[src/rtl/mdu_divider.sv]
// mdu_divider: iterative restoring divider for DIV/DIVU, HI = remainder, LO = quotient
module mdu_divider #(
    parameter int WIDTH = 32,
    parameter int CNT_W = 6
) (
    input  logic             clk,
    input  logic             rst_n,
    input  logic             start,
    input  logic             is_signed,
    input  logic [WIDTH-1:0] dividend,
    input  logic [WIDTH-1:0] divisor,
    output logic             busy,
    output logic             done,
    output logic [WIDTH-1:0] quotient,
    output logic [WIDTH-1:0] remainder,
    output logic             div_by_zero
);
    typedef enum logic [1:0] {IDLE, RUN, FIX} state_t;

    state_t           state_q, state_d;
    logic [WIDTH-1:0] mq_q, mq_d, dvs_q, dvs_d, pr_q, pr_d, quo_q, quo_d, rem_q, rem_d;
    logic [CNT_W-1:0] cnt_q, cnt_d;
    logic             nd_q, nd_d, ns_q, ns_d, busy_q, busy_d, done_q, done_d, dbz_q, dbz_d;
    logic [WIDTH:0]   shifted, diff;
    logic             borrow;

    // partial remainder is always below the divisor, so the top bit of the
    // WIDTH+1-bit difference is set exactly when the trial subtract borrows
    assign shifted = {pr_q, mq_q[WIDTH-1]};
    assign diff    = shifted - {1'b0, dvs_q};
    assign borrow  = diff[WIDTH];

    assign busy        = busy_q;
    assign done        = done_q;
    assign quotient    = quo_q;
    assign remainder   = rem_q;
    assign div_by_zero = dbz_q;

    // next-state: operand capture, one quotient bit per RUN cycle, sign fix-up
    always_comb begin
        state_d = state_q;
        mq_d    = mq_q;
        dvs_d   = dvs_q;
        pr_d    = pr_q;
        quo_d   = quo_q;
        rem_d   = rem_q;
        cnt_d   = cnt_q;
        nd_d    = nd_q;
        ns_d    = ns_q;
        busy_d  = busy_q;
        done_d  = 1'b0;
        dbz_d   = dbz_q;
        case (state_q)
            IDLE: begin
                if (start && divisor == '0) begin
                    quo_d  = '1;
                    rem_d  = dividend;
                    dbz_d  = 1'b1;
                    done_d = 1'b1;
                end else if (start) begin
                    nd_d    = is_signed & dividend[WIDTH-1];
                    ns_d    = is_signed & divisor[WIDTH-1];
                    mq_d    = nd_d ? -dividend : dividend;
                    dvs_d   = ns_d ? -divisor : divisor;
                    pr_d    = '0;
                    cnt_d   = '0;
                    busy_d  = 1'b1;
                    state_d = RUN;
                end
            end
            RUN: begin
                pr_d    = borrow ? shifted[WIDTH-1:0] : diff[WIDTH-1:0];
                mq_d    = {mq_q[WIDTH-2:0], ~borrow};
                cnt_d   = cnt_q + 1'b1;
                state_d = (cnt_q == CNT_W'(WIDTH - 1)) ? FIX : RUN;
            end
            FIX: begin
                quo_d   = (nd_q ^ ns_q) ? -mq_q : mq_q;
                rem_d   = nd_q ? -pr_q : pr_q;
                dbz_d   = 1'b0;
                done_d  = 1'b1;
                busy_d  = 1'b0;
                state_d = IDLE;
            end
            default: state_d = IDLE;
        endcase
    end

    // state registers, cleared asynchronously so a reset abandons any operation
    always_ff @(posedge clk or negedge rst_n) begin
        if (!rst_n) begin
            state_q <= IDLE;
            mq_q    <= '0;
            dvs_q   <= '0;
            pr_q    <= '0;
            quo_q   <= '0;
            rem_q   <= '0;
            cnt_q   <= '0;
            nd_q    <= 1'b0;
            ns_q    <= 1'b0;
            busy_q  <= 1'b0;
            done_q  <= 1'b0;
            dbz_q   <= 1'b0;
        end else begin
            state_q <= state_d;
            mq_q    <= mq_d;
            dvs_q   <= dvs_d;
            pr_q    <= pr_d;
            quo_q   <= quo_d;
            rem_q   <= rem_d;
            cnt_q   <= cnt_d;
            nd_q    <= nd_d;
            ns_q    <= ns_d;
            busy_q  <= busy_d;
            done_q  <= done_d;
            dbz_q   <= dbz_d;
        end
    end
endmodule

[config.mk]
export PLATFORM = asap7
export DESIGN_NAME = mdu_divider
export DESIGN_NICKNAME = d
export VERILOG_FILES = /design/src/rtl/mdu_divider.sv
export SDC_FILE = /design/constraint.sdc
export NUM_CORES = 1
export LEC_CHECK = 0
export BUFFER_PORTS_ARGS = -buffer_cell BUFx2_ASAP7_75t_R
export CORE_MARGIN = 0.75
export CORE_UTILIZATION = 55
export CORNER = TC
export DETAILED_ROUTE_END_ITERATION = 16
export PLACE_DENSITY = 0.76
export SLEW_MARGIN = 20
export SYNTH_ARGS = -nofsm -noshare
export SYNTH_HDL_FRONTEND = slang
export SYNTH_SLANG_ARGS = --single-unit
[constraint.sdc]
# times in ps, capacitances in fF
create_clock -name clk -period 1450 [get_ports clk]
set_input_delay 217.5 -clock clk [delete_from_list [all_inputs] [get_ports clk]]
set_output_delay 217.5 -clock clk [all_outputs]
set_load 2 [all_outputs]
[asap7_excerpts/config.mk]
# Excerpt of asap7/config.mk
# The design's config.mk overrides what is set with ?=.
export DONT_USE_CELLS          = *x1p*_ASAP7* *xp*_ASAP7*
export DONT_USE_CELLS          += SDF* ICG*
export IO_PLACER_H             ?= M4
export IO_PLACER_V             ?= M5
export MIN_ROUTING_LAYER       ?= M2
export MIN_CLK_ROUTING_LAYER   ?= M4
export MAX_ROUTING_LAYER       ?= M7
[asap7_excerpts/tech.lef]
# Excerpt of asap7/lef/asap7_tech_1x_201209.lef
LAYER M2
  TYPE ROUTING ;
  DIRECTION HORIZONTAL ;
  WIDTH 0.018 ;
  PITCH 0.045 0.036 ;
END M2
LAYER M3
  TYPE ROUTING ;
  DIRECTION VERTICAL ;
  PITCH 0.036 ;
  WIDTH 0.018 ;
END M3
LAYER M4
  TYPE ROUTING ;
  DIRECTION HORIZONTAL ;
  PITCH 0.048 ;
  WIDTH 0.024 ;
END M4
LAYER M5
  TYPE ROUTING ;
  DIRECTION VERTICAL ;
  PITCH 0.048 ;
  WIDTH 0.024 ;
END M5
LAYER M6
  TYPE ROUTING ;
  DIRECTION HORIZONTAL ;
  PITCH 0.064 ;
  WIDTH 0.032 ;
END M6
LAYER M7
  TYPE ROUTING ;
  DIRECTION VERTICAL ;
  PITCH 0.064 ;
  WIDTH 0.032 ;
  TYPE ROUTING ;
  DIRECTION VERTICAL ;
END M7
# Excerpt of asap7/lef/asap7sc7p5t_28_R_1x_220121a.lef
SITE asap7sc7p5t
  CLASS CORE ;
  SIZE 0.054 BY 0.270 ;
END asap7sc7p5t
[asap7_excerpts/setRC.tcl]
# Excerpt of asap7/setRC.tcl
# Resistance in kohm and capacitance in fF, per um of wire. Final timing uses extracted values instead.
set_layer_rc -layer M2 -resistance 4.62311E-02 -capacitance 1.84542E-01
set_layer_rc -layer M3 -resistance 3.63251E-02 -capacitance 1.53955E-01
set_layer_rc -layer M4 -resistance 2.03083E-02 -capacitance 1.89434E-01
set_layer_rc -layer M5 -resistance 1.93005E-02 -capacitance 1.71593E-01
set_layer_rc -layer M6 -resistance 1.18619E-02 -capacitance 1.76146E-01
set_layer_rc -layer M7 -resistance 1.25311E-02 -capacitance 1.47030E-01
set_wire_rc -signal -resistance 3.23151E-02 -capacitance 1.73323E-01
set_wire_rc -clock -resistance 5.13971E-02 -capacitance 1.44549E-01
[asap7_excerpts/cells.lib]
/* An excerpt, not the whole library; the values are those that the flow read. It holds, for a
   selection of cell families, the type with the most total area after synthesis of run 1. Some
   cells of the worst setup path after synthesis of run 1 are included. Delay tables are given for
   some arcs of that path. The other tables are samples, cut to their first index points. Units and
   nominal conditions, the same in each file, are given once. Everything else is left out. */
/* asap7/lib/NLDM/asap7sc7p5t_AO_RVT_TT_nldm_211120.lib.gz */
library (asap7sc7p5t_AO_RVT_TT_nldm_211120) {
  delay_model : table_lookup;
  capacitive_load_unit (1,ff);
  leakage_power_unit : "1pW";
  time_unit : "1ps";
  voltage_unit : "1V";
  nom_temperature : 25;
  nom_voltage : 0.7;
  operating_conditions (PVT_0P7V_25C) {
    process : 1;
    temperature : 25;
    voltage : 0.7;
  }
  cell (AO21x1_ASAP7_75t_R) {
    area : 0.08748;
    leakage_power () {
      value : 121.333;
    }
    pin (Y) {
      direction : output;
      function : "(A1 * A2) + (B)";
    }
    pin (A1) {
      direction : input;
      capacitance : 0.556025;
      rise_capacitance : 0.556025;
      fall_capacitance : 0.547479;
    }
    pin (A2) {
      direction : input;
      capacitance : 0.57002;
      rise_capacitance : 0.57002;
      fall_capacitance : 0.56961;
    }
    pin (B) {
      direction : input;
      capacitance : 0.570737;
      rise_capacitance : 0.56451;
      fall_capacitance : 0.570737;
    }
  }
}
/* asap7/lib/NLDM/asap7sc7p5t_INVBUF_RVT_TT_nldm_220122.lib.gz */
library (asap7sc7p5t_INVBUF_RVT_TT_nldm_211120) {
  lu_table_template (delay_template_7x7_x1) {
    variable_1 : input_net_transition;
    variable_2 : total_output_net_capacitance;
  }
  cell (BUFx3_ASAP7_75t_R) {
    area : 0.08748;
    pin (Y) {
      direction : output;
      function : "A";
      timing () {
        related_pin : "A";
        timing_sense : positive_unate;
        timing_type : combinational;
        cell_fall (delay_template_7x7_x1) {
          index_1 ("5, 10, 20, 40, 80, 160, 320");
          index_2 ("1.44, 2.88, 5.76, 11.52, 23.04, 46.08, 92.16");
          values ( \
            "16.6395, 18.8667, 22.6254, 29.2754, 41.9648, 67.0208, 116.975", \
            "18.3329, 20.5664, 24.3236, 30.9962, 43.6936, 68.7655, 118.733", \
            "22.0225, 24.2364, 27.9728, 34.4761, 47.1618, 72.2073, 122.171", \
            "28.2286, 30.5576, 34.4179, 41.1153, 53.6814, 78.6843, 128.637", \
            "36.802, 39.3076, 43.3931, 50.3196, 63.009, 88.0221, 137.98", \
            "48.5232, 51.374, 55.7983, 62.9923, 75.8811, 100.929, 150.946", \
            "64.3952, 67.6884, 72.6856, 80.5673, 93.6845, 118.575, 168.232" \
          );
        }
      }
    }
    pin (A) {
      direction : input;
      capacitance : 0.62959;
      rise_capacitance : 0.62959;
      fall_capacitance : 0.629566;
    }
  }
}
/* asap7/lib/NLDM/asap7sc7p5t_OA_RVT_TT_nldm_211120.lib.gz */
library (asap7sc7p5t_OA_RVT_TT_nldm_211120) {
  cell (OA21x2_ASAP7_75t_R) {
    area : 0.10206;
    leakage_power () {
      value : 177.822;
    }
    pin (Y) {
      direction : output;
      function : "(A1 * B) + (A2 * B)";
    }
    pin (A1) {
      direction : input;
      capacitance : 0.554684;
      rise_capacitance : 0.547145;
      fall_capacitance : 0.554684;
    }
    pin (A2) {
      direction : input;
      capacitance : 0.584891;
      rise_capacitance : 0.583924;
      fall_capacitance : 0.584891;
    }
    pin (B) {
      direction : input;
      capacitance : 0.572654;
      rise_capacitance : 0.572654;
      fall_capacitance : 0.565111;
    }
  }
}
/* asap7/lib/NLDM/asap7sc7p5t_SEQ_RVT_TT_nldm_220123.lib */
library (asap7sc7p5t_SEQ_RVT_TT_nldm_220123) {
  power_lut_template (passive_power_template_7x1) {
    variable_1 : input_transition_time;
  }
  cell (DFFASRHQNx1_ASAP7_75t_R) {
    area : 0.37908;
    leakage_power () {
      value : 288.555;
    }
    pin (QN) {
      direction : output;
      function : "IQN";
    }
    pin (CLK) {
      direction : input;
      capacitance : 0.462899;
      rise_capacitance : 0.462899;
      fall_capacitance : 0.461096;
      internal_power () {
        when : "(!D * !RESETN * !SETN * !QN)";
        rise_power (passive_power_template_7x1) {
          index_1 ("5, 10, 20");
          values ( \
            "0.267014, 0.264108, 0.259228" \
          );
        }
      }
    }
    pin (D) {
      direction : input;
      capacitance : 0.561679;
      rise_capacitance : 0.561679;
      fall_capacitance : 0.558755;
    }
    pin (RESETN) {
      direction : input;
      capacitance : 0.73979;
      rise_capacitance : 0.73979;
      fall_capacitance : 0.737324;
    }
    pin (SETN) {
      direction : input;
      capacitance : 1.07945;
      rise_capacitance : 1.07724;
      fall_capacitance : 1.07945;
    }
    ff (IQN,IQNN) {
      clear : "!SETN";
      clocked_on : "CLK";
      next_state : "!D";
      preset : "!RESETN";
    }
  }
}
/* asap7/lib/NLDM/asap7sc7p5t_SIMPLE_RVT_TT_nldm_211120.lib.gz */
library (asap7sc7p5t_SIMPLE_RVT_TT_nldm_211120) {
  lu_table_template (delay_template_7x7_x1) {
    variable_1 : input_net_transition;
    variable_2 : total_output_net_capacitance;
  }
  power_lut_template (power_template_7x7_x1) {
    variable_1 : input_transition_time;
    variable_2 : total_output_net_capacitance;
  }
  cell (AND2x4_ASAP7_75t_R) {
    area : 0.1458;
    pin (Y) {
      direction : output;
      function : "(A * B)";
      timing () {
        related_pin : "B";
        timing_sense : positive_unate;
        timing_type : combinational;
        cell_fall (delay_template_7x7_x1) {
          index_1 ("5, 10, 20, 40, 80, 160, 320");
          index_2 ("2.88, 5.76, 11.52, 23.04, 46.08, 92.16, 184.32");
          values ( \
            "18.3162, 21.3482, 26.6195, 36.3017, 55.1706, 92.8013, 167.824", \
            "19.9531, 23.0185, 28.2811, 37.9827, 56.8738, 94.4759, 169.524", \
            "23.5853, 26.6441, 31.7598, 41.4438, 60.4536, 98.0235, 173.079", \
            "29.9107, 33.0329, 38.357, 48.0821, 66.9339, 104.49, 179.53", \
            "38.7101, 42.114, 47.6299, 57.5061, 76.3985, 113.999, 188.973", \
            "51.1006, 54.7865, 60.7765, 70.838, 89.8479, 127.557, 202.445", \
            "68.4431, 72.7594, 79.2852, 89.8106, 108.917, 146.392, 221.453" \
          );
        }
      }
    }
    pin (A) {
      direction : input;
      capacitance : 1.02282;
      rise_capacitance : 1.02282;
      fall_capacitance : 1.00014;
    }
    pin (B) {
      direction : input;
      capacitance : 0.986417;
      rise_capacitance : 0.98545;
      fall_capacitance : 0.986417;
    }
  }
  cell (OR5x1_ASAP7_75t_R) {
    area : 0.11664;
    pin (Y) {
      direction : output;
      function : "(A) + (B) + (C) + (D) + (E)";
      timing () {
        related_pin : "E";
        timing_sense : positive_unate;
        timing_type : combinational;
        cell_fall (delay_template_7x7_x1) {
          index_1 ("5, 10, 20, 40, 80, 160, 320");
          index_2 ("0.72, 1.44, 2.88, 5.76, 11.52, 23.04, 46.08");
          values ( \
            "45.4282, 49.9858, 57.2298, 69.0952, 89.6148, 127.793, 202.651", \
            "46.5301, 51.051, 58.3369, 70.1981, 90.7104, 128.885, 203.747", \
            "48.4148, 52.9409, 60.2208, 72.0801, 92.6114, 130.787, 205.631", \
            "51.6454, 56.1852, 63.4548, 75.3126, 95.836, 134.026, 208.878", \
            "56.4926, 61.1164, 68.4875, 80.4544, 101.062, 139.182, 214.048", \
            "62.7173, 67.5539, 75.1443, 87.3886, 108.389, 146.953, 221.826", \
            "71.0968, 76.2651, 84.3625, 97.1768, 118.579, 157.382, 232.573" \
          );
        }
      }
    }
    pin (A) {
      direction : input;
      capacitance : 0.516661;
      rise_capacitance : 0.516661;
      fall_capacitance : 0.515297;
    }
    pin (B) {
      direction : input;
      capacitance : 0.469667;
      rise_capacitance : 0.458156;
      fall_capacitance : 0.469667;
    }
    pin (C) {
      direction : input;
      capacitance : 0.468006;
      rise_capacitance : 0.456165;
      fall_capacitance : 0.468006;
    }
    pin (D) {
      direction : input;
      capacitance : 0.468636;
      rise_capacitance : 0.457041;
      fall_capacitance : 0.468636;
    }
    pin (E) {
      direction : input;
      capacitance : 0.505944;
      rise_capacitance : 0.493509;
      fall_capacitance : 0.505944;
    }
  }
  cell (XNOR2x2_ASAP7_75t_R) {
    area : 0.16038;
    leakage_power () {
      value : 236.537;
    }
    pin (Y) {
      direction : output;
      function : "(A * B) + (!A * !B)";
      internal_power () {
        related_pin : "B";
        when : "!A";
        rise_power (power_template_7x7_x1) {
          index_1 ("5, 10");
          index_2 ("1.44, 2.88");
          values ( \
            "0.489691, 0.497529", \
            "0.485732, 0.493245" \
          );
        }
      }
    }
    pin (A) {
      direction : input;
      capacitance : 0.972655;
      rise_capacitance : 0.968393;
      fall_capacitance : 0.972655;
    }
    pin (B) {
      direction : input;
      capacitance : 0.940348;
      rise_capacitance : 0.940348;
      fall_capacitance : 0.83577;
    }
  }
}
## Word level (Yosys, flattened, before mapping)

Cells that the tools add are included.

| word-level totals | value |
|---|---|
| flip-flop bits (word level) | 173 |
| input port bits | 68 |
| output and inout bits | 67 |
| logic and storage cells | 68 |

| operators by class | value |
|---|---|
| add/subtract/negate cells | 6 |
| equality and inequality tests | 6 |
| muxes and demuxes | 29 |
| bitwise logic cells | 5 |
| reduce and logical (&&, ||, !) cells | 10 |

Operators with widths:

| kind | count |
|---|---|
| $mux W32 | 11 |
| $pmux W32 S2 | 4 |
| $neg A32 Y32 | 4 |
| $sub A33 B32 Y33 | 1 |
| $logic_not A32 Y1 | 1 |
| $mux W6 | 2 |
| $pmux W6 S2 | 1 |
| $reduce_and A3 Y1 | 3 |
| $add A6 B1 Y6 const B | 1 |
| $eq A6 B5 Y1 const B | 1 |
| $mux W2 | 3 |
| $ne A2 B2 Y1 const B | 3 |
| $pmux W1 S2 | 3 |
| $mux W1 | 4 |
| $pmux W2 S2 | 1 |
| $reduce_and A2 Y1 | 2 |
| $reduce_bool A2 Y1 | 2 |
| $and A1 B1 Y1 | 2 |
| $eq A2 B1 Y1 const B | 1 |
| $eq A2 B2 Y1 const B | 1 |
| $logic_not A2 Y1 | 1 |
| $not A1 Y1 | 2 |
| $logic_and A1 B1 Y1 | 1 |
| $xor A1 B1 Y1 | 1 |

## Depth between registers and ports, before layout

Gate-level depths: netlist of run 1.

| logic depth | value |
|---|---|
| depth after elaboration | 5 |
| gate-level depth with buffers | 14 |
| mapped depth without buffers | 13 |

## Least setup slack after synthesis of run 1

No wires, ideal clock.

| timing | value |
|---|---|
| path type | input to register |
| start point | in divisor[4] |
| end point | reg mq_q[31] |
| library setup time | 27.2 ps |
| arrival time | 627.4 ps |
| required time | 1422.8 ps |
| path slack | 795.4 ps |
| stages | 11 |
| buffers on the path | 2 |
| cell sequence | OR5x1 > OR4x1 > OR4x1 > OR4x1 > OR4x1 > AND3x1 > BUFx6f > AND2x4 > BUFx3 > AO21x1 > AOI22x1 |

| on the way | value |
|---|---|
| longest elaborated chain between the ends | 4 |

RTL lines:

| item | RTL line | RTL |
|---|---|---|
| start: declaration | 11 | `input logic [WIDTH-1:0] divisor,` |
| $logic_not A32 Y1 | 55 | `if (start && divisor == '0) begin` |
| $logic_and A1 B1 Y1 | 55 |  |
| $ne A2 B2 Y1 (no line) | - |  |
| $reduce_and A3 Y1 (no line) | - |  |
| end signal: assignment | 106 | `mq_q <= mq_d;` |
| end: declaration | 21 | `logic [WIDTH-1:0] mq_q, mq_d, dvs_q, dvs_d, pr_q, pr_d, quo_q, quo_d, rem_q, rem_d;` |

Every way passes these cells.
A chain may end at the register's enable or synchronous reset.

## Final worst setup path of run 1

| timing | value |
|---|---|
| start point | in divisor[3] |
| end point | reg dvs_q[27] |

| on the way | value |
|---|---|
| longest elaborated chain between the ends | 4 |
| elaborated cells between the ends (all ways) | 6 |
| those cells by class | add/sub (1); mux (1); bitwise (1); reduce/logical (3) |

RTL lines:

| item | RTL line | RTL |
|---|---|---|
| branches (longest 4 deep; another with $neg A32 Y32) | - |  |
| end signal: assignment | 107 | `dvs_q <= dvs_d;` |
| end: declaration | 21 |  |

Parallel ways; which one is timed is not known.

## Use of the excerpt's cells after synthesis of run 1

Instances and area:

| cell | count | area of all instances (um^2) |
|---|---|---|
| DFFASRHQNx1 | 173 | 65.581 |
| XNOR2x2 | 150 | 24.057 |
| OA21x2 | 124 | 12.655 |
| AO21x1 | 119 | 10.410 |
| BUFx3 | 8 | 0.700 |
| OR5x1 | 6 | 0.700 |
| AND2x4 | 3 | 0.437 |
| types not in the excerpt (39) | 867 | 81.356 |
| total | 1450 | 195.897 |

## Worst setup path after synthesis of run 1, arc by arc

No wires, ideal clock.

| start of the path | value |
|---|---|
| path type | input to register |
| input arrival | 217.5 ps |

Arc by arc:

| cell | timing arc | edges | slew at the input (ps) | fanout | load (fF) | cell delay (ps) |
|---|---|---|---|---|---|---|
| OR5x1 | E->Y | fall->fall | 0.0 | 5 | 3.36 | 58.1 |
| OR4x1 | D->Y | fall->fall | 34.6 | 5 | 3.21 | 54.0 |
| OR4x1 | D->Y | fall->fall | 31.0 | 5 | 3.36 | 53.9 |
| OR4x1 | D->Y | fall->fall | 31.9 | 7 | 4.46 | 58.3 |
| OR4x1 | A->Y | fall->fall | 38.9 | 2 | 1.73 | 45.6 |
| AND3x1 | C->Y | fall->fall | 21.4 | 2 | 1.72 | 24.5 |
| BUFx6f | A->Y | fall->fall | 15.2 | 10 | 9.30 | 24.1 |
| AND2x4 | B->Y | fall->fall | 15.3 | 8 | 4.50 | 23.6 |
| BUFx3 | A->Y | fall->fall | 13.3 | 10 | 7.60 | 27.7 |
| AO21x1 | B->Y | fall->fall | 21.5 | 1 | 1.12 | 26.6 |
| AOI22x1 | B2->Y | fall->rise | 13.1 | 1 | 0.56 | 13.5 |

| end of the path | value |
|---|---|
| arrival time | 627.4 ps |
| required time | 1422.8 ps |
| path slack | 795.4 ps |

==> results of run 1 <==
## how the worst max path moves through the flow
| stage | cells past startpoint | startpoint | to |
|---|---|---|---|
| 2_1_floorplan | 11 | divisor[4] | mq_q[31] |
| 3_3_place_gp | 12 | divisor[3] | mq_q[30] |
| 3_5_place_dp | 12 | divisor[3] | mq_q[30] |
| 4_1_cts | 12 | divisor[3] | mq_q[30] |
| 5_1_grt | 11 | divisor[4] | dvs_q[27] |
| 6_report | 11 | divisor[3] | dvs_q[27] |
## registers in the layout (all words and copies together), names as in the netlist, 2 cells and up
| name | flops |
|---|---|
| state_q | 2 |
| dvs_q | 32 |
| pr_q | 32 |
| quotient | 32 |
| cnt_q | 6 |
| mq_q | 32 |
| remainder | 32 |
## cell usage in the layout (no fill, tap or decap), types with 3 or more instances in the layout
| master | synthesis | final |
|---|---|---|
| OR3x1 | 57 | 57 |
| AND5x1 | 4 | 4 |
| OAI22x1 | 8 | 8 |
| DFFASRHQNx1 | 173 | 173 |
| OR5x1 | 6 | 6 |
| TIEHIx1 | 1 | 173 |
| AO32x1 | 40 | 40 |
| AND3x1 | 71 | 71 |
| AND4x1 | 16 | 16 |
| INVx1 | 155 | 155 |
| OA21x2 | 124 | 124 |
| MAJx2 | 12 | 12 |
| AOI221x1 | 3 | 3 |
| NOR2x1 | 24 | 24 |
| XOR2x2 | 26 | 26 |
| INVx3 | 0 | 4 |
| AO31x2 | 4 | 4 |
| BUFx2 | 75 | 133 |
| OR2x2 | 21 | 21 |
| INVx6 | 0 | 3 |
| OR4x1 | 12 | 12 |
| AO22x1 | 11 | 11 |
| AND2x2 | 73 | 73 |
| CKINVDCx5p33 | 0 | 3 |
| AOI22x1 | 9 | 9 |
| OAI21x1 | 32 | 32 |
| XNOR2x2 | 150 | 150 |
| NAND2x1 | 78 | 78 |
| AO221x1 | 14 | 14 |
| AO21x1 | 119 | 119 |
| OA211x2 | 50 | 50 |
| OA222x2 | 4 | 4 |
| BUFx10 | 0 | 17 |
| AOI21x1 | 30 | 30 |
| BUFx3 | 8 | 6 |
| AO222x2 | 3 | 3 |
| AND2x4 | 3 | 3 |
| OA22x2 | 18 | 18 |
## per-layer routing
layer / wire length, microns / GRT usage / vias up
M7: 0 / 0 / -
M6: 4 / 0 / 0
M5: 79 / 0.0213 / 4
M4: 471 / 0.0244 / 92
M3: 2010 / 0.241 / 943
M2: 1530 / 0.299 / 8022
M1: - / - / 5395
## through the flow
stage          setup WS [ps]  instance area (sq um)   util  hold slack (ps)  total power [uW]
6_report                 716                    218  0.621             56.5              1220
5_1_grt                  708                    218  0.621             57.7              1270
4_1_cts                  737                    217  0.619             56.9              1220
3_5_place_dp             653                    212  0.603             57.5              1100
3_3_place_gp             660                    212  0.603             57.1              1090
2_1_floorplan            795                    203      -             55.2              1020
## synthesized netlist by cell type, drive strengths merged, types with 6 or more instances
| cell type | count | share of area |
|---|---|---|
| MAJ | 12 | 0.0080 |
| BUF | 84 | 0.032 |
| XOR2 | 26 | 0.021 |
| DFFASRHQN | 173 | 0.33 |
| OA211 | 50 | 0.030 |
| AO22 | 11 | 0.0074 |
| OR5 | 6 | 0.0036 |
| AND4 | 16 | 0.0083 |
| OR4 | 12 | 0.0063 |
| AO21 | 119 | 0.053 |
| OA22 | 18 | 0.013 |
| AO221 | 14 | 0.010 |
| OR2 | 21 | 0.0094 |
| INV | 157 | 0.035 |
| AND2 | 76 | 0.035 |
| AOI22 | 9 | 0.0067 |
| OAI21 | 32 | 0.019 |
| OR3 | 57 | 0.025 |
| NAND2 | 80 | 0.036 |
| AND3 | 71 | 0.032 |
| AOI21 | 30 | 0.018 |
| XNOR2 | 150 | 0.12 |
| NOR2 | 25 | 0.011 |
| OAI22 | 8 | 0.0060 |
| AO32 | 40 | 0.024 |
| OA21 | 124 | 0.065 |
## logic make-up after synthesis
family                   Yosys count
XOR/XNOR                         176
AND/OR/NAND/NOR                  370
AO/OA/AOI/OAI                    476
buffers and inverters            241
flip-flops                       173
adder cells (fa/ha/maj)           13
other                              1
## power by group through the flow
stage | Combinational, uW | Clock [uW] | Sequential [uW]
6_report | 786 | 118 | 319
4_1_cts | 782 | 119 | 318
3_5_place_dp | 779 | 0 | 322
5_1_grt | 819 | 123 | 324
3_3_place_gp | 772 | 0 | 320
2_1_floorplan | 725 | 0 | 290
## worst max-delay path, stage by stage
cell      delay, ps
BUFx2            20
OR5x1            62
OR4x1            57
OR4x1            57
OR4x1            62
OR4x1            50
AND3x1           22
BUFx3            37
NAND2x2         104
AOI211x1         33
AOI211x1         20
## final cells by class
class                           instances  area [sq um]  share of cell area
Clock inverter                         13          1.90             0.00869
Clock buffer                           19          3.75              0.0172
Inverter                              157          6.90              0.0316
Tap cell                              138          4.02              0.0184
Multi-Input combinational cell       1035           117               0.537
Timing Repair Buffer                  143          11.3              0.0520
Sequential cell                       173          65.6               0.301
Tie cell                              173          7.57              0.0347
==> results.yml, run 1 <==
synthesis:
  synth_simple_gate_area_share: 0.171
  synth_xor_area_frac: 0.144
  synth_comb_area_leader: "compound AO/OA/AOI/OAI gates"
  synthArstFlopShare: 1.00
  syn_area_sq_um: 196
  synth_cells: 1450
  synth.distinct_cells: 46
  yosysWarningCount: 1
  ys.flop_type: "DFFASRHQNx1"
  synth-compound-area-share: 0.273
  synth_seq_cells: 173
  yosysSeqAreaShare: 0.335
  avgSynthCellArea_sq_um: 0.135
  synth_fa_ha_area_frac: 0.00908
route:
  vias: 14456
  drtPass1Iterations: 4
  drtIter0Drc: 391
  drt_wl_total_microns: 4090
  ant_nets: 0
  drc: 0
  vias_per_cell: 7.81
  routedWlPerCell_microns: 2.21
global_route:
  grt_util_all_layers: 0.120
  grt_max_degree: 139
  grt_pass1_vias: 12945
  grt_first_pass_wirelength_microns: 6440
  grt-ovfl-total: 0
finish:
  area.growth.synth_to_final_pct: 11.3
  finalNonFillerCells: 1851
  final_layout_size_suffix_gt1_frac: 0.393
  antenna_cells: 0
  fillCellCount: 1886
  nets: 1769
worst_setup_path:
  critical_path_arrival_ps: 793
  r2r_cells: 12
  endpoint_kind: "flip-flop"
  cp_max_fo: 36
  reg2reg_setup_slack_ps: 780
  required_ps: 1510
  worstSetupStartpointType: "input pin"
  r2r-start: "pr_q[0]"
  reg2reg_to: "pr_q[27]"
  critPathKind: "in2reg"
min_path:
  hold_start: "quotient[27]"
  whs_path_depth: 1
  hold_path_end: "quotient[27]"
  hold_path_class: "reg2reg"
power:
  p_clk_frac: 0.096
  p_comb_frac: 0.643
  switchingPower_uw: 483
  power_density_nw_per_um2: 5610
  swShare: 0.395
  p_leak_uw: 0.163
  p_seq_frac: 0.261
  p_int_uw: 740
  vdd_drop_max_mv: 1.78
sta:
  setup-tns-final_ps: 0
  worst_pin_slew_ps: 222
  slew_viol_final: 0
  setup_viol: 0
  fin_crit_sh: 0.506
  final-hold-violation-count: 0
  rsz0062_at_grt: "false"
  fin_crit_ps: 734
  max_freq_mhz: 1360
  slew_headroom: 0.307
  skew_ps: 7.60
die:
  std_cell_rows: 69
  core_sq_um: 351
  start_util: 0.558
  die_area_sq_um: 415
  dieHeight_microns: 20.4
  ioPinCount: 135
  die_w_microns: 20.4
clock_tree:
  htreeDepth: 4
  ctsHoldBuffers: 0
  post_cts_resized: 0
  cts_buffers: 17
  cts_buffer_depth: 2
  post-cts-setup-buffers: 0
  cts.reportedPaths.clkPinSlew_ps: 19
  cts_sinks: 173
  worstSkewPairLatency_ps: 89
  cts_tree: "done"
  cts-root-buf: "BUFx4"
placement:
  dp_hpwl_microns: 3030
  dp.cells: 1817
  portBuffers: 134
  place_congestion: 0.608
run:
  maxCapViolations: 0
run_status:
  status: "finished clean"
(Power assumes the default switching activity.)
==> run 2, diff against run 1 <==
==> constraint.sdc (replaced) <==
# times in ps, capacitances in fF
create_clock -name clk -period 760 [get_ports clk]
set_input_delay 114 -clock clk [delete_from_list [all_inputs] [get_ports clk]]
set_output_delay 114 -clock clk [all_outputs]
set_load 2 [all_outputs]
==> results.yml, run 2 (synthesized netlist as in run 1, its figures left out) <==
run_status:
  status: "finished clean"
finish:
  area.growth.synth_to_final_pct: 10.8
  finalNonFillerCells: 1855
  nets: 1773
  final_layout_size_suffix_gt1_frac: 0.394
  design_area_sq_um: 217
  antenna_cells: 0
  final_cell_mix: "DFFASRHQNx1, TIEHIx1, INVx1, XNOR2x2, BUFx2"
die:
  die_w_microns: 20.4
  ioPinCount: 135
  start_util: 0.558
  dieHeight_microns: 20.4
  std_cell_rows: 69
  die_area_sq_um: 415
  core_sq_um: 351
sta:
  final-hold-violation-count: 0
  fin_crit_ps: 611
  setup-tns-final_ps: 0
  setup_viol: 0
  post-route-worst-setup-slack_ps: 149
  worst_pin_slew_ps: 223
  max_freq_mhz: 1640
  rsz0062_at_grt: "false"
  skew_ps: 6.22
  slew_headroom: 0.304
  slew_viol_final: 0
  fin_crit_sh: 0.804
clock_tree:
  cts_tree: "done"
  ctsHoldBuffers: 0
  cts_buffers: 17
  cts_sinks: 173
  post_cts_resized: 0
  post-cts-setup-buffers: 0
  cts.reportedPaths.clkPinSlew_ps: 19
  cts_buffer_depth: 2
  worstSkewPairLatency_ps: 87
  htreeDepth: 4
  cts-root-buf: "BUFx4"
worst_setup_path:
  cp_max_fo: 22
  endpoint_kind: "flip-flop"
  reg2reg_to: "pr_q[27]"
  reg2reg_setup_slack_ps: 149
  worst_path_max_delay_cell: "DFFASRHQNx1"
  required_ps: 838
  cp_cell_sequence: "INVx1 -> FAx1 -> NOR2x1 -> MAJx2 -> OA211x2 -> OA21x2 -> OA21x2 -> AO221x1 -> NOR3x1 -> NOR2x1 -> BUFx3 -> OR3x1 -> AO32x1"
  worstSetupStartpointType: "flip-flop"
  r2r-start: "pr_q[0]"
  r2r_cells: 13
  critPathKind: "reg2reg"
  slowest_delay_ps: 85
  critical_path_arrival_ps: 689
route:
  ant_nets: 0
  routedWlPerCell_microns: 2.15
  vias_per_cell: 7.70
  drtIter0Drc: 398
  vias: 14285
  drc: 0
  drtPass1Iterations: 4
  drt_wl_total_microns: 3990
power:
  p_comb_frac: 0.644
  p_int_uw: 1420
  vdd_drop_max_mv: 3.13
  switchingPower_uw: 909
  power_density_nw_per_um2: 10700
  p_seq_frac: 0.261
  p_leak_uw: 0.163
  swShare: 0.391
  p_clk_frac: 0.094
  finalPower_uw: 2330
placement:
  place_congestion: 0.603
  dp.cells: 1823
  place_area_sq_um: 212
  dpl_worst_slack_ps: 87.0
  dp_hpwl_microns: 3080
  portBuffers: 134
global_route:
  grt_max_degree: 102
  grt_pass1_vias: 12768
  grt_first_pass_wirelength_microns: 6320
  grt-ovfl-total: 0
  grt_util_all_layers: 0.117
min_path:
  hold_path_class: "in2async"
run:
  maxCapViolations: 0
[run 2: how the worst max path moves through the flow]
| stage | startpoint | endpoint | slack (ps) |
|---|---|---|---|
| 2_1_floorplan | divisor[4] | mq_q[31] | 209 |
| 3_3_place_gp | divisor[3] | mq_q[20] | 92 |
| 3_5_place_dp | divisor[3] | mq_q[20] | 87 |
| 4_1_cts | pr_q[0] | pr_q[27] | 155 |
| 5_1_grt | pr_q[0] | pr_q[31] | 135 |
| 6_report | pr_q[0] | pr_q[27] | 149 |
[run 2: stage by stage]
| step | hold WS (ps) | utilization |
|---|---|---|
| after floorplan | 55.2 | - |
| after global placement | 57.0 | 0.604 |
| after detailed placement | 57.5 | 0.604 |
| after CTS | 51.2 | 0.618 |
| after global routing | 43.8 | 0.618 |
| final | 38.5 | 0.618 |
[run 2: critical path, delay by kind of cell, from the launching register on]
kind | cells | cell delay [ps]
AOI/OAI and AO/OA | 5 | 159
adders and majority gates | 2 | 91
buffers and inverters | 2 | 88
DFF | 1 | 85
and+or+nand+nor | 4 | 167
[run 2: area by class of cell]
cell class	count	area (sq um)
multi-input combinational	1035	117
tap	138	4.02
clock buffer	24	4.24
clock inverter	8	0.685
inverter	157	6.90
sequential	173	65.6
tie	173	7.57
timing repair buffer	147	11.1
fill	1901	134
[run 2: per-layer routing]
| layer | track usage | up-vias | wire (microns) |
|---|---|---|---|
| M1 | - | 5403 | - |
| M2 | 0.287 | 7854 | 1480 |
| M3 | 0.237 | 933 | 1940 |
| M4 | 0.0216 | 95 | 451 |
| M5 | 0.0288 | 0 | 110 |
| M6 | 0 | 0 | 0 |
| M7 | 0 | - | 0 |
[run 2: power by group through the flow]
stage / clock network [uW] / logic (uW) / registers [uW]
6_report: 220 / 1500 / 608
5_1_grt: 229 / 1560 / 619
4_1_cts: 221 / 1490 / 607
3_5_place_dp: 0 / 1490 / 614
3_3_place_gp: 0 / 1480 / 611
2_1_floorplan: 0 / 1380 / 554
==> run 3, diff against run 2 <==
==> constraint.sdc (replaced) <==
# times in ps, capacitances in fF
create_clock -name clk -period 600 [get_ports clk]
set_input_delay 90 -clock clk [delete_from_list [all_inputs] [get_ports clk]]
set_output_delay 90 -clock clk [all_outputs]
set_load 2 [all_outputs]
==> results.yml, run 3 (synthesized netlist as in run 1, its figures left out) <==
worst_setup_path:
  critPathKind: "reg2reg"
  critPathCapture: "pr_q[9]"
  reg2reg_setup_slack_ps: 51
  required_ps: 678
  r2r-start: "dvs_q[0]"
  endpoint_kind: "flip-flop"
  reg2reg_to: "pr_q[9]"
  r2r_cells: 14
  worstSetupStartpointType: "flip-flop"
  cp_max_fo: 16
  crit_start: "dvs_q[0]"
  critical_path_arrival_ps: 627
die:
  core_sq_um: 351
  die_w_microns: 20.4
  start_util: 0.558
  ioPinCount: 135
  die_area_sq_um: 415
  std_cell_rows: 69
  dieHeight_microns: 20.4
placement:
  place_area_sq_um: 213
  portBuffers: 134
  place_congestion: 0.622
  dp_hpwl_microns: 3090
  dpl_worst_slack_ps: 26.7
route:
  vias_per_cell: 7.69
  vias: 14342
  drtPass1Iterations: 4
  ant_nets: 0
  drtIter0Drc: 292
  drt_wl_total_microns: 3990
  routedWlPerCell_microns: 2.14
  drc: 0
finish:
  area.growth.synth_to_final_pct: 11.6
  design_area_sq_um: 219
  final_cell_mix: "DFFASRHQNx1, TIEHIx1, INVx1, XNOR2x2, BUFx2"
  fillCellCount: 1946
  nets: 1783
  antenna_cells: 0
  final_layout_size_suffix_gt1_frac: 0.398
clock_tree:
  htreeDepth: 4
  post-cts-setup-buffers: 0
  cts_buffer_depth: 2
  ctsHoldBuffers: 0
  post_cts_resized: 0
  cts-root-buf: "BUFx4"
  cts.reportedPaths.clkPinSlew_ps: 18
  cts_buffers: 17
  cts_sinks: 173
  cts_tree: "done"
  worstSkewPairLatency_ps: 87
sta:
  max_freq_mhz: 1820
  slew_viol_final: 0
  setup_viol: 0
  final-hold-violation-count: 0
  rsz0062_at_grt: "false"
  slew_headroom: 0.286
  whs_ps: 29.7
  post-route-worst-setup-slack_ps: 50.9
  worst_pin_slew_ps: 228
  fin_crit_ps: 549
  setup-tns-final_ps: 0
  fin_crit_sh: 0.915
  skew_ps: 6.17
power:
  power_density_nw_per_um2: 13600
  vdd_drop_max_mv: 4.07
  p_leak_uw: 0.166
  finalPower_uw: 2970
global_route:
  grt_first_pass_wirelength_microns: 6280
  grt_util_all_layers: 0.117
  grt_pass1_vias: 12877
  grt-ovfl-total: 0
  grt_max_degree: 91
min_path:
  hold_path_class: "in2reg"
run:
  maxCapViolations: 0
run_status:
  status: "finished clean"
run 3: worst min-delay path by stage:
stage                 start      endpoint  slack, ps  cells after the start
6_report        divisor[27]     dvs_q[27]         30                      3
5_1_grt         divisor[27]     dvs_q[27]         28                      3
4_1_cts         divisor[27]     dvs_q[27]         27                      3
3_5_place_dp   quotient[25]  quotient[25]         57                      1
3_3_place_gp   quotient[30]  quotient[30]         57                      1
2_1_floorplan  quotient[16]  quotient[16]         55                      1
run 3: through the flow:
step | cells | utilization
after detailed placement | 1833 | 0.607
after global routing | 1865 | 0.622
after CTS | 1865 | 0.622
after floorplan | 1622 | -
final | 1865 | 0.622
after global placement | 1833 | 0.607
run 3: critical path, cell delays in order, from the launching register on:
cell and delay (ps):
DFFASRHQNx1 70, INVx1 28, NAND2x1 16, FAx1 43, NOR2x1 22, MAJx2 36, OA211x2 35, OA21x2 32
OA21x2 29, AO221x1 36, NOR3x1 59, NOR2x1 29, BUFx3 36, OR3x1 33, AO32x1 29
run 3: metal layers:
layer  GRT usage  routed length (microns)  up-vias
M6             0                        0        0
M2         0.283                     1490     7945
M3         0.243                     1980      883
M7             0                        0        -
M4        0.0222                      431       91
M5        0.0222                       96        0
M1             -                        -     5423
run 3: layout make-up:
cell class	instances	area, sq um	area share
multi-input cells	1035	117	0.536
repair buffers	157	12.2	0.0556
inverters	157	6.90	0.0316
clock inverters	10	0.948	0.00434
flip-flops and latches	173	65.6	0.300
well taps	138	4.02	0.0184
clock buffers	22	4.30	0.0197
tie cells	173	7.57	0.0346
run 3: report_power, final:
part | leakage (uW) | internal, uW | switching, uW
Combinational | 0.128 | 1090 | 821
Sequential | 0.0301 | 563 | 199
Clock | 0.00751 | 156 | 136
Total | 0.166 | 1810 | 1160
